File: src/rtl/fila_arb_pkg.sv
// fila_arb shared types and constants.
// States, grant encoding and count width for the fila front end.
package fila_arb_pkg;

  localparam int DEPTH_DEF = 8;
  localparam int CNT_W     = 4;

  typedef enum logic [2:0] {
    IDLE,
    PUSH,
    POP_ISSUE,
    POP_WAIT,
    POP_CAPT
  } state_t;

  typedef enum logic {
    GRANT_A,
    GRANT_B
  } grant_t;

endpackage

File: src/rtl/fila_arb_if.sv
// Producer/consumer and fila-side bundle for fila_arb.
// master = environment (producers, consumer, queue); slave = arbiter.
interface fila_arb_if #(
  parameter int DATA_W = 8
) ();
  import fila_arb_pkg::*;

  logic              push_req_a;
  logic [DATA_W-1:0] push_data_a;
  logic              push_ack_a;
  logic              push_req_b;
  logic [DATA_W-1:0] push_data_b;
  logic              push_ack_b;
  logic              pop_req;
  logic              pop_valid;
  logic [DATA_W-1:0] pop_data;
  logic              q_enqueue;
  logic              q_dequeue;
  logic [DATA_W-1:0] q_data;
  logic [DATA_W-1:0] q_rdata;
  logic [CNT_W-1:0]  q_len;
  logic [CNT_W-1:0]  count;
  logic              full;
  logic              empty;

  modport master (
    output push_req_a, push_data_a,
    output push_req_b, push_data_b,
    output pop_req, q_rdata, q_len,
    input  push_ack_a, push_ack_b,
    input  pop_valid, pop_data,
    input  q_enqueue, q_dequeue, q_data,
    input  count, full, empty
  );

  modport slave (
    input  push_req_a, push_data_a,
    input  push_req_b, push_data_b,
    input  pop_req, q_rdata, q_len,
    output push_ack_a, push_ack_b,
    output pop_valid, pop_data,
    output q_enqueue, q_dequeue, q_data,
    output count, full, empty
  );

endinterface

File: src/rtl/fila_arb_rr.sv
// fila_rr_arb: 2-way round-robin picker.
// On contention the side opposite last wins; a lone requester wins.
module fila_rr_arb
  import fila_arb_pkg::*;
(
  input  logic [1:0] req,
  input  grant_t     last,
  output grant_t     grant
);

  // Pick the producer that gets the next push slot.
  always_comb begin
    grant = GRANT_A;
    unique case (1'b1)
      (req == 2'b11):
        grant = (last == GRANT_A) ? GRANT_B : GRANT_A;
      (req == 2'b10):
        grant = GRANT_B;
      default:
        grant = GRANT_A;
    endcase
  end

endmodule

File: src/rtl/fila_arb.sv
// fila_arb: serialising push/pop front end for the fila queue.
// Optional FILA_ARB_CHECK_EN adds a sticky len_err vs q_len.
module fila_arb
  import fila_arb_pkg::*;
#(
  parameter int DATA_W    = 8,
  parameter int DEPTH     = DEPTH_DEF,
  parameter int POP_FIRST = 1
) (
  input  logic clk_10KHz,
  input  logic reset,
`ifdef FILA_ARB_CHECK_EN
  output logic len_err,
`endif
  fila_arb_if.slave bus
);

  localparam bit PF = (POP_FIRST != 0);

  state_t            state, state_n;
  logic [CNT_W-1:0]  cnt;
  grant_t            rr_last, gnt, pick;
  logic [DATA_W-1:0] data_r, pop_r;
  logic              tie_pop;
  logic [1:0]        req;
  logic              full_w, empty_w;
  logic              push_ok, pop_ok, take_pop;

  assign req     = {bus.push_req_b, bus.push_req_a};
  assign full_w  = (cnt == CNT_W'(DEPTH));
  assign empty_w = (cnt == '0);
  assign push_ok = (|req) & ~full_w;
  assign pop_ok  = bus.pop_req & ~empty_w;
  assign take_pop = pop_ok & (~push_ok | PF | tie_pop);

  fila_rr_arb u_rr (
    .req   (req),
    .last  (rr_last),
    .grant (pick)
  );

  // Next state: one queue operation in flight at a time.
  always_comb begin
    state_n = state;
    unique case (state)
      IDLE: begin
        if (take_pop)     state_n = POP_ISSUE;
        else if (push_ok) state_n = PUSH;
      end
      PUSH:      state_n = IDLE;
      POP_ISSUE: state_n = POP_WAIT;
      POP_WAIT:  state_n = POP_CAPT;
      POP_CAPT:  state_n = IDLE;
      default:   state_n = IDLE;
    endcase
  end

  // State, occupancy, grant latch and captured pop word.
  always_ff @(posedge clk_10KHz or negedge reset) begin
    if (!reset) begin
      state   <= IDLE;
      cnt     <= '0;
      rr_last <= GRANT_B;
      gnt     <= GRANT_A;
      data_r  <= '0;
      pop_r   <= '0;
      tie_pop <= 1'b1;
    end else begin
      state <= state_n;
      unique case (state)
        IDLE: begin
          if (state_n == PUSH) begin
            gnt    <= pick;
            data_r <= (pick == GRANT_B) ?
                      bus.push_data_b : bus.push_data_a;
          end
          if (push_ok & pop_ok)
            tie_pop <= ~take_pop;
        end
        PUSH: begin
          cnt     <= cnt + 1'b1;
          rr_last <= gnt;
        end
        POP_CAPT: begin
          cnt   <= cnt - 1'b1;
          pop_r <= bus.q_rdata;
        end
        default: ;
      endcase
    end
  end

  assign bus.q_enqueue  = (state == PUSH);
  assign bus.q_dequeue  = (state == POP_ISSUE);
  assign bus.q_data     = data_r;
  assign bus.push_ack_a = (state == PUSH) & (gnt == GRANT_A);
  assign bus.push_ack_b = (state == PUSH) & (gnt == GRANT_B);
  assign bus.pop_valid  = (state == POP_CAPT);
  assign bus.pop_data   = bus.pop_valid ? bus.q_rdata : pop_r;
  assign bus.count      = cnt;
  assign bus.full       = full_w;
  assign bus.empty      = empty_w;

`ifdef FILA_ARB_CHECK_EN
  logic idle_prev;

  // q_len lags a cycle, so compare only after two idle cycles.
  always_ff @(posedge clk_10KHz or negedge reset) begin
    if (!reset) begin
      idle_prev <= 1'b0;
      len_err   <= 1'b0;
    end else begin
      idle_prev <= (state == IDLE);
      if ((state == IDLE) && idle_prev && (bus.q_len != cnt))
        len_err <= 1'b1;
    end
  end
`endif

endmodule

File: src/flat_wrapper.sv
// flat-port wrapper written by rule: the top's interface ports become plain ports
module fila_arb_flat import fila_arb_pkg::*;
#(
  parameter int DATA_W    = 8,
  parameter int DEPTH     = DEPTH_DEF,
  parameter int POP_FIRST = 1
)
  (clk_10KHz, reset, bus_push_req_a, bus_push_data_a, bus_push_req_b, bus_push_data_b, bus_pop_req, bus_q_rdata, bus_q_len, bus_push_ack_a, bus_push_ack_b, bus_pop_valid, bus_pop_data, bus_q_enqueue, bus_q_dequeue, bus_q_data, bus_count, bus_full, bus_empty);
  fila_arb_if #(.DATA_W(DATA_W)) bus_i ();
  input  logic clk_10KHz;
  input  logic reset;
  input wire logic [$bits(bus_i.push_req_a)-1:0] bus_push_req_a;
  input wire logic [$bits(bus_i.push_data_a)-1:0] bus_push_data_a;
  input wire logic [$bits(bus_i.push_req_b)-1:0] bus_push_req_b;
  input wire logic [$bits(bus_i.push_data_b)-1:0] bus_push_data_b;
  input wire logic [$bits(bus_i.pop_req)-1:0] bus_pop_req;
  input wire logic [$bits(bus_i.q_rdata)-1:0] bus_q_rdata;
  input wire logic [$bits(bus_i.q_len)-1:0] bus_q_len;
  output wire logic [$bits(bus_i.push_ack_a)-1:0] bus_push_ack_a;
  output wire logic [$bits(bus_i.push_ack_b)-1:0] bus_push_ack_b;
  output wire logic [$bits(bus_i.pop_valid)-1:0] bus_pop_valid;
  output wire logic [$bits(bus_i.pop_data)-1:0] bus_pop_data;
  output wire logic [$bits(bus_i.q_enqueue)-1:0] bus_q_enqueue;
  output wire logic [$bits(bus_i.q_dequeue)-1:0] bus_q_dequeue;
  output wire logic [$bits(bus_i.q_data)-1:0] bus_q_data;
  output wire logic [$bits(bus_i.count)-1:0] bus_count;
  output wire logic [$bits(bus_i.full)-1:0] bus_full;
  output wire logic [$bits(bus_i.empty)-1:0] bus_empty;
  assign bus_i.push_req_a = bus_push_req_a;
  assign bus_i.push_data_a = bus_push_data_a;
  assign bus_i.push_req_b = bus_push_req_b;
  assign bus_i.push_data_b = bus_push_data_b;
  assign bus_i.pop_req = bus_pop_req;
  assign bus_i.q_rdata = bus_q_rdata;
  assign bus_i.q_len = bus_q_len;
  assign bus_push_ack_a = bus_i.push_ack_a;
  assign bus_push_ack_b = bus_i.push_ack_b;
  assign bus_pop_valid = bus_i.pop_valid;
  assign bus_pop_data = bus_i.pop_data;
  assign bus_q_enqueue = bus_i.q_enqueue;
  assign bus_q_dequeue = bus_i.q_dequeue;
  assign bus_q_data = bus_i.q_data;
  assign bus_count = bus_i.count;
  assign bus_full = bus_i.full;
  assign bus_empty = bus_i.empty;
  fila_arb #(.DATA_W(DATA_W), .DEPTH(DEPTH), .POP_FIRST(POP_FIRST)) u_core (.clk_10KHz(clk_10KHz), .reset(reset), .bus(bus_i));
endmodule
File: config.mk
export PLATFORM = ihp-sg13g2
export DESIGN_NAME = fila_arb_flat
export DESIGN_NICKNAME = d
export VERILOG_FILES = /design/src/rtl/fila_arb_pkg.sv /design/src/rtl/fila_arb_if.sv /design/src/rtl/fila_arb_rr.sv /design/src/rtl/fila_arb.sv /design/src/flat_wrapper.sv
export SDC_FILE = /design/constraint.sdc
export NUM_CORES = 1
export LEC_CHECK = 0
export ABC_AREA = 1
export BUFFER_PORTS_ARGS = -buffer_cell sg13g2_buf_2
export CAP_MARGIN = 25
export CORE_UTILIZATION = 35
export CTS_BUF_LIST = sg13g2_buf_8
export CTS_CLUSTER_DIAMETER = 80
export DETAILED_ROUTE_END_ITERATION = 8
export PLACE_DENSITY_LB_ADDON = 0.2
export SYNTH_ARGS = -nofsm -noshare
export SYNTH_HDL_FRONTEND = slang
export SYNTH_SLANG_ARGS = --single-unit
File: constraint.sdc
create_clock -name clk_10KHz -period 1.15 [get_ports clk_10KHz]
set_input_delay 0.0575 -clock clk_10KHz [delete_from_list [all_inputs] [get_ports clk_10KHz]]
set_output_delay 0.0575 -clock clk_10KHz [all_outputs]
set_load 0.005 [all_outputs]
==> metrics.md, run 1 <==
| Metric | Value |
|---|---|
| Max-cap violation count | `0` |
| Leak | `210 nW` |
| Worst Setup End Kind | `primary output` |
| CTS buffer count | `5` |
| Switching share of power | `0.249` |
| Fin crit share | `0.895` |
| Non-Filler Instances | `196` |
| CTS tree | `done` |
| Chip height | `114 µm` |
| Routability cong. | `0.564` |
| Clock power share | `0.149` |
| Vias in the first global route | `1,102` |
| Hold Fails Final Rpt | `0` |
| P&R area growth vs syn | `31.5%` |
| Crit path launch | `u_core.state[1]` |
| Netlist cell types | `23` |
| # DRC | `0` |
| Yosys warning count | `1` |
| Primary FF master, synth | `dfrbpq_1` |
| Fmax achieved | `971 MHz` |
| Max-fanout violation count | `0` |
| Worst path slowest cell | `dfrbpq_1` |
| Post-synthesis sequential area ratio | `0.557` |
| FF-to-FF Start | `u_core.state[1]` |
| Hold Path Class | `primary input to flip-flop` |
| Root Buffer | `buf_8` |
| Initial core utilization | `0.369` |
| Post-synthesis instance total | `124` |
| Status | `finished, final reports clean` |
| Mapped cell area | `2200 µm²` |
| Buffers on Ports | `55` |
| H-Tree Depth | `2` |
| I/O pins | `60` |
| Clock period minus worst slack | `1.03 ns` |
| Clock Skew | `0.00236 ns` |
| Worst Max-Slew Pin Slew | `0.232 ns` |
| Grt total ovfl | `0` |
| DP HPWL | `3.69 mm` |
| Worst-path clk slew | `0.03 ns` |
| CP delay by family, top | `buffers and inverters` |
| Setup Buffers After CTS | `0` |
| Cts repair resizes | `0` |
| CTS Buffer Depth | `2` |
| Via density | `5.15` |
| Setup_tns | `0 ns` |
| Routed len/inst | `22.3 µm` |
| Peak VDD IR | `0.0113 V` |
| Total chip power | `3.62 mW` |
| Antenna fix cells | `0` |
| Post-DRT Antenna Nets | `0` |
| Levels on crit path | `5` |
| Startpoint Class | `flip-flop` |
| Relative slew slack | `0.907` |
| Critical path type | `flip-flop to primary output` |
| Syn avg cell area | `17.7 µm²` |
| CP Buf/Inv Count | `2` |
| Crit-path most repeated cell | `buf_2` |
| Tap cell count | `0` |
| Total GRT Usage | `0.0486` |
| Final setup vio count | `0` |
| Largest net degree at the start of global routing | `9` |
| Sequential Power Share | `0.527` |
| Post-layout util | `0.485` |
| Pint | `2.72 mW` |
| Final WL | `4.38 mm` |
| Clock latency on the worst-skew pair | `0.14 ns` |
| CP Data Required Time | `1.09 ns` |
| Placed Cells | `188` |
| Die ar. | `13,000 µm²` |
| WP data arrival | `0.97 ns` |
| FF+latch count, synth | `25` |
| Worst path cell trace | `nor2_2 -> nand2_2 -> buf_2 -> mux2_1 -> buf_2` |
| Initial antenna violation count | `0` |
| Min-delay src | `bus_q_rdata[0]` |
| First-pass GRT wire length | `6.78 mm` |
| Cells on worst reg2reg path | `8` |
| Share of layout cells above drive strength 1 | `0.372` |
| Row count | `20` |
| Post-Synthesis Net Count | `157` |
| Drt pass-1 iters | `4` |
| CTS Hold Buffers Added | `0` |
| DR vias | `1,010` |
| Pwr dens | `1250 nW/µm²` |
| Iter 0 DRT Violations | `56` |
| Comb power frac | `0.323` |
| Slew Limit Fails | `0` |
| Crit path max fanout | `8` |
| Layout Nets | `228` |
| Hold Path Depth | `2` |
| Filler cell count in the final layout | `360` |
| Core ar. | `5950 µm²` |
| Die W | `114 µm` |
| Clock sink count | `25` |
| Largest stage delay on the critical path | `0.22 ns` |
| Sw power | `0.900 mW` |
| RSZ-0062 raised after global routing | `false` |
-- cell usage in the layout, fill, tap and decap left out --
cell type / n
buf_2: 57
dfrbpq_1: 25
o21ai_1: 20
nand2_1: 16
inv_1: 12
nand2b_1: 10
buf_1: 10
mux2_1: 8
buf_8: 6
nor2_1: 5
nor2_2: 4
a21oi_1: 4
nor2b_1: 4
xnor2_1: 4
nor3_1: 2
nand2_2: 2
inv_2: 1
nor3_2: 1
inv_4: 1
a21oi_2: 1
and3_1: 1
nand3_1: 1
a21o_1: 1
-- cell type report --
class / instances / area [µm²] / area share
repair buffers: 68 / 613 / 0.212
clock inverters: 3 / 16.3 / 0.00565
flip-flops and latches: 25 / 1220 / 0.424
inverters: 11 / 67.1 / 0.0232
clock buffers: 5 / 118 / 0.0408
multi-input cells: 84 / 849 / 0.294
-- per-stage QoR --
step                      setup WS, ns  hold WS [ns]  instance area (µm²)
after global placement           0.197         0.265                 2750
after CTS                        0.101         0.118                 2890
after detailed placement         0.172         0.266                 2750
after floorplan                  0.235         0.155                 2200
after global routing            0.0271         0.118                 2890
final                            0.121         0.123                 2890
-- power groups by stage --
| stage | sequential, mW | clock [mW] | combinational [mW] |
|---|---|---|---|
| after floorplan | 1.92 | 0 | 0.653 |
| after global placement | 1.92 | 0 | 1.17 |
| after detailed placement | 1.92 | 0 | 1.20 |
| after CTS | 1.92 | 0.556 | 1.20 |
| after global routing | 1.94 | 0.589 | 1.32 |
| final | 1.91 | 0.540 | 1.17 |
-- cell usage after synthesis (2+ instances only) --
cell type  instances  area, µm²
nand2_1           16        116
nor3_1             2       18.1
inv_1              9       49.0
xnor2_1            4       58.1
mux2_1             8        145
dfrbpq_1          25       1220
nor2b_1            4       36.3
buf_2              2       18.1
a21oi_1            4       36.3
nand2b_1          10       90.7
nor2_2             4       43.5
nand2_2            2       21.8
o21ai_1           20        181
nor2_1             5       36.3
-- per-layer routing --
layer / wire [µm] / GRT usage / share of wire / vias up
Metal5: 0 / 0 / 0 / -
Metal4: 75 / 0 / 0.017 / 0
Metal3: 2110 / 0.0850 / 0.48 / 21
Metal2: 2190 / 0.112 / 0.50 / 419
Metal1: - / - / - / 570
-- cell families after synthesis --
logic type | after synthesis | synth area share
compound gates | 26 | 0.111
xor+xnor | 4 | 0.0264
buf+inv | 15 | 0.0562
flops | 25 | 0.557
mux | 8 | 0.0661
simple gates | 46 | 0.182
-- state kept, by name, summed over array words and instances, names as in the netlist --
register	count
u_core.gnt	1
u_core.bus.q_data	8
u_core.rr_last	1
u_core.pop_r	8
u_core.bus.count	4
u_core.state	3
-- worst paths after layout --
kind	end	slack, ns
max	bus_pop_data[2]	0.12
min	u_core.pop_r[0]	0.12
max reg2reg	u_core.bus.count[2]	0.18
min reg2reg	u_core.bus.q_data[6]	0.29
max in group asynchronous	u_core.bus.q_data[7]	0.72
min in group asynchronous	u_core.bus.q_data[1]	0.13
Power figures use the tool's default switching activity.
==> run 2: changes to the inputs <==
--- a/config.mk
+++ b/config.mk
@@ -13,6 +13,7 @@
 export CTS_CLUSTER_DIAMETER = 80
 export DETAILED_ROUTE_END_ITERATION = 8
 export PLACE_DENSITY_LB_ADDON = 0.2
+export SLEW_MARGIN = 0
 export SYNTH_ARGS = -nofsm -noshare
 export SYNTH_HDL_FRONTEND = slang
 export SYNTH_SLANG_ARGS = --single-unit
==> constraint.sdc (replaced) <==
create_clock -name clk_10KHz -period 1.15 [get_ports clk_10KHz]
set_input_delay 0.0575 -clock clk_10KHz [delete_from_list [all_inputs] [get_ports clk_10KHz]]
set_output_delay 0.0575 -clock clk_10KHz [all_outputs]
set_load 0.05 [all_outputs]
==> run 2 against run 1 <==
Effect of this change: clock power shrank 0.7%; critical path depth is the same; hold slack is essentially flat; worst setup slack lost 0.033 ns; design area grew 1.2%; clock-buffer cell count is the same; flip-flop and latch count is the same; cell count is the same; die area is the same; core utilization grew 0.58 points; wire length grew 5.7%; maximum frequency shrank 3.1%.
==> metrics.md, run 2 (synthesis gave the netlist of run 1 again) <==
| Metric | Value |
|---|---|
| H-Tree Depth | `2` |
| Switching share of power | `0.370` |
| Sw power | `1.62 mW` |
| Iter 0 DRT Violations | `41` |
| Initial core utilization | `0.369` |
| Critical path type | `flip-flop to primary output` |
| CP delay by family, top | `buffers and inverters` |
| Cells on worst reg2reg path | `8` |
| Clock power share | `0.122` |
| Antenna fix cells | `0` |
| First-pass GRT wire length | `7.18 mm` |
| Die W | `114 µm` |
| Slew Limit Fails | `0` |
| Clock Skew | `0.00209 ns` |
| Post-layout util | `0.491` |
| Largest stage delay on the critical path | `0.23 ns` |
| R2r endpoint | `u_core.bus.count[2]` |
| Total GRT Usage | `0.0518` |
| Clock latency on the worst-skew pair | `0.14 ns` |
| Die ar. | `13,000 µm²` |
| Most common cell after layout, fill and taps aside | `buf_2` |
| Leak | `204 nW` |
| Final setup vio count | `0` |
| Worst Setup End Kind | `primary output` |
| Chip height | `114 µm` |
| Worst path slowest cell | `dfrbpq_1` |
| WP data arrival | `1.00 ns` |
| Min-delay src | `bus_q_rdata[7]` |
| Drt pass-1 iters | `4` |
| Relative slew slack | `0.846` |
| Hold Fails Final Rpt | `0` |
| Setup WS pre-CTS | `0.131 ns` |
| Routability cong. | `0.545` |
| Tap cell count | `0` |
| Worst path cell trace | `nor2_2 -> nand2_2 -> buf_4 -> mux2_1 -> buf_2` |
| Worst-path clk slew | `0.03 ns` |
| CP Data Required Time | `1.09 ns` |
| Root Buffer | `buf_8` |
| # DRC | `0` |
| R2r setup slk | `0.15 ns` |
| Clock sink count | `25` |
| Setup_tns | `0 ns` |
| Final WL | `4.63 mm` |
| Largest net degree at the start of global routing | `9` |
| Status | `finished, final reports clean` |
| Fmax achieved | `942 MHz` |
| Total chip power | `4.38 mW` |
| Crit path max fanout | `8` |
| Grt total ovfl | `0` |
| Comb power frac | `0.429` |
| Row count | `20` |
| CTS buffer count | `5` |
| Commonest non-fill, non-tap cells in the layout | `buf_2, dfrbpq_1, o21ai_1` |
| DR vias | `1,013` |
| Vias in the first global route | `1,129` |
| CTS Buffer Depth | `2` |
| Sequential Power Share | `0.449` |
| Core ar. | `5950 µm²` |
| I/O pins | `60` |
| CTS tree | `done` |
| Hold endpoint | `u_core.pop_r[7]` |
| Via density | `5.17` |
| Worst Max-Slew Pin Slew | `0.387 ns` |
| Hold Path Class | `primary input to flip-flop` |
| FF-to-FF Start | `u_core.state[1]` |
| Pwr dens | `1500 nW/µm²` |
| Fin crit share | `0.923` |
| Initial antenna violation count | `0` |
| Max-cap violation count | `0` |
| Clock period minus worst slack | `1.06 ns` |
| Max-fanout violation count | `0` |
| Pint | `2.76 mW` |
| Buffers on Ports | `55` |
| Post-DRT Antenna Nets | `0` |
| Routed len/inst | `23.6 µm` |
| Peak VDD IR | `0.0142 V` |
| Layout Nets | `228` |
| P&R area growth vs syn | `33.0%` |
| Startpoint Class | `flip-flop` |
| Final WS setup | `0.0881 ns` |
| CP Buf/Inv Count | `2` |
| DP HPWL | `3.82 mm` |
| RSZ-0062 raised after global routing | `false` |
| Hold Path Depth | `2` |
| Share of layout cells above drive strength 1 | `0.393` |
-- run 2: power groups by stage --
stage	Sequential (mW)	Combinational [mW]	Clock (mW)
after floorplan	2.25	1.05	0
after global placement	1.96	1.84	0
after detailed placement	1.98	1.87	0
after CTS	1.97	1.87	0.552
after global routing	2.01	2.03	0.589
final	1.97	1.88	0.536
-- run 2: worst max path at each step --
| stage | from | end | cells after the start |
|---|---|---|---|
| after floorplan | u_core.bus.count[1] | u_core.bus.q_data[0] | 7 |
| after global placement | u_core.bus.count[1] | u_core.bus.q_data[0] | 8 |
| after detailed placement | u_core.rr_last | u_core.bus.q_data[4] | 5 |
| after CTS | u_core.state[1] | bus_pop_data[1] | 5 |
| after global routing | u_core.state[1] | bus_pop_data[5] | 5 |
| final | u_core.state[1] | bus_pop_data[5] | 5 |
-- run 2: metal layers --
metal,wire (µm),up-vias,GRT usage
Metal5,0,-,0
Metal4,6,0,0
Metal3,2080,6,0.0853
Metal2,2550,438,0.127
Metal1,-,569,-
-- run 2: layout make-up --
type                            instances  area [µm²]
Clock buffer                            5         118
Multi-Input combinational cell         84         856
Clock inverter                          3        16.3
Fill cell                             373        3030
Timing Repair Buffer                   68         635
Sequential cell                        25        1230
Inverter                               11        67.1
-- run 2: repair_timing --
item | 4_1_cts | 5_1_grt
hold buffers | 0 | 0
resized for setup | 0 | 3
setup buffers | 0 | 3
setup endpoints to repair | 0 | 8
-- run 2: through the flow --
step                      hold slack, ns  area [µm²]  cells
after CTS                          0.115        2880    193
after floorplan                    0.155        2210    124
after global routing               0.121        2920    196
final                              0.123        2920    196
after detailed placement           0.270        2750    185
after global placement             0.266        2750    185
==> run 3: changes to the inputs <==
--- a/config.mk
+++ b/config.mk
@@ -8,12 +8,12 @@
 export ABC_AREA = 1
 export BUFFER_PORTS_ARGS = -buffer_cell sg13g2_buf_2
 export CAP_MARGIN = 25
-export CORE_UTILIZATION = 35
+export CORE_UTILIZATION = 46
 export CTS_BUF_LIST = sg13g2_buf_8
 export CTS_CLUSTER_DIAMETER = 80
 export DETAILED_ROUTE_END_ITERATION = 8
-export PLACE_DENSITY_LB_ADDON = 0.2
-export SLEW_MARGIN = 0
+export PLACE_DENSITY = 0.86
+export SLEW_MARGIN = 20
 export SYNTH_ARGS = -nofsm -noshare
 export SYNTH_HDL_FRONTEND = slang
 export SYNTH_SLANG_ARGS = --single-unit
==> run 3 against run 2 <==
Effect of this change: critical path depth did not move; clock skew down 0.00071 ns; combinational power hardly changed; first-iteration DRC count is 61% higher; clock power barely moved; cell count is 1.5% lower; critical endpoint is now u_core.bus.q_data[7].
==> metrics.md, run 3 (synthesis gave the netlist of run 1 again) <==
| Metric | Value |
|---|---|
| Post-layout util | `0.651` |
| CTS tree | `done` |
| RSZ-0062 raised after global routing | `false` |
| Largest net degree at the start of global routing | `9` |
| Worst-path clk slew | `0.03 ns` |
| Layout Nets | `225` |
| Final setup vio count | `0` |
| CTS buffer count | `5` |
| Max-cap violation count | `0` |
| Setup WS pre-CTS | `0.0850 ns` |
| Clock Skew | `0.00138 ns` |
| Die W | `104 µm` |
| WP data arrival | `1.06 ns` |
| Worst path cell trace | `o21ai_1 -> buf_1 -> nand2b_1 -> o21ai_1 -> o21ai_1` |
| Worst Setup End Kind | `flip-flop` |
| Hold Fails Final Rpt | `0` |
| Worst hold slack | `0.128 ns` |
| Final WS setup | `0.112 ns` |
| P&R area growth vs syn | `30.7%` |
| Setup_tns | `0 ns` |
| Core ar. | `4410 µm²` |
| Sw power | `1.65 mW` |
| Drt pass-1 iters | `4` |
| Design Area, Final | `2870 µm²` |
| Via density | `5.44` |
| Max-fanout violation count | `0` |
| Startpoint Class | `flip-flop` |
| Status | `finished, final reports clean` |
| Crit-path most repeated cell | `o21ai_1` |
| Grt total ovfl | `0` |
| Worst Max-Slew Pin Slew | `0.364 ns` |
| Fmax achieved | `964 MHz` |
| Clock power share | `0.122` |
| Largest stage delay on the critical path | `0.31 ns` |
| Total GRT Usage | `0.0627` |
| Tap cell count | `0` |
| Placed Cells | `184` |
| Clock latency on the worst-skew pair | `0.14 ns` |
| Die ar. | `10,800 µm²` |
| Clock period minus worst slack | `1.04 ns` |
| Comb power frac | `0.428` |
| Total chip power | `4.38 mW` |
| Slew Limit Fails | `0` |
| Pwr dens | `1520 nW/µm²` |
| Hold Path Class | `primary input to asynchronous set/reset pin` |
| Dpl cell area | `2720 µm²` |
| Vias in the first global route | `1,104` |
| Buffers on Ports | `55` |
| Critical path type | `flip-flop to flip-flop` |
| Most common cell after layout, fill and taps aside | `buf_2` |
| DR vias | `1,049` |
| CP delay by family, top | `compound AO/OA/AOI/OAI gates` |
| CP Data Required Time | `1.17 ns` |
| Initial antenna violation count | `0` |
| Switching share of power | `0.378` |
| DP HPWL | `3.91 mm` |
| Routability cong. | `0.591` |
| Worst path slowest cell | `o21ai_1` |
| Root Buffer | `buf_8` |
| # DRC | `0` |
| Chip height | `104 µm` |
| Clock sink count | `25` |
| Leak | `115 nW` |
| Post-DRT Antenna Nets | `0` |
| Routed len/inst | `24.6 µm` |
| Iter 0 DRT Violations | `66` |
| Crit path max fanout | `8` |
| Sequential Power Share | `0.450` |
| CP Buf/Inv Count | `1` |
| Final WL | `4.75 mm` |
| Row count | `17` |
| First-pass GRT wire length | `7.33 mm` |
| Peak VDD IR | `0.00921 V` |
| Pint | `2.72 mW` |
| Relative slew slack | `0.855` |
| Commonest non-fill, non-tap cells in the layout | `buf_2, dfrbpq_1, o21ai_1` |
| I/O pins | `60` |
| H-Tree Depth | `2` |
| Share of layout cells above drive strength 1 | `0.404` |
| Non-Filler Instances | `193` |
| Fin crit share | `0.902` |
| CTS Buffer Depth | `2` |
| Antenna fix cells | `0` |
| Initial core utilization | `0.498` |
-- run 3: layout make-up --
| class | instances | area [µm²] |
|---|---|---|
| fillers | 231 | 1540 |
| flip-flops and latches | 25 | 1230 |
| multi-input cells | 84 | 856 |
| repair buffers | 65 | 584 |
| clock buffers | 5 | 118 |
| inverters | 11 | 67.1 |
| clock inverters | 3 | 16.3 |
-- run 3: power by group through the flow --
stage | combinational (mW) | sequential [mW] | clock [mW]
finish | 1.87 | 1.97 | 0.535
global route | 2.00 | 2.01 | 0.576
CTS | 1.89 | 1.97 | 0.542
detailed placement | 1.86 | 1.98 | 0
global placement | 1.80 | 1.96 | 0
floorplan | 1.05 | 2.25 | 0
-- run 3: final timing paths --
path / slack (ns) / depth (start not counted) / end / from
max: 0.11 / 5 / u_core.bus.q_data[7] / u_core.rr_last
min: 0.13 / 1 / u_core.bus.q_data[3] / reset
max reg2reg: 0.11 / 5 / u_core.bus.q_data[7] / u_core.rr_last
min reg2reg: 0.29 / 2 / u_core.bus.q_data[4] / u_core.bus.q_data[4]
max in group asynchronous: 0.73 / 2 / u_core.pop_r[0] / reset
min in group clk_10KHz: 0.13 / 2 / u_core.pop_r[4] / bus_q_rdata[4]
-- run 3: layer usage --
layer   track usage  share of wire  wire length, µm  vias to the layer above
Metal1            -              -                -                      563
Metal2        0.161           0.51             2410                      450
Metal3       0.0953           0.45             2140                       36
Metal4      0.00361          0.043              203                        0
Metal5            0              0                0                        -
-- run 3: repair_timing --
item	CTS	global route
hold buffers	0	0
endpoints found under the setup margin	5	8
resized for setup	1	2
setup buffers	1	0
-- run 3: worst reg2reg max path, delay by kind of cell, from the launching register on --
family / cells / stage delay, ns
compound gates: 3 / 0.44
simple gates: 1 / 0.10
flops: 1 / 0.17
buf+inv: 1 / 0.22
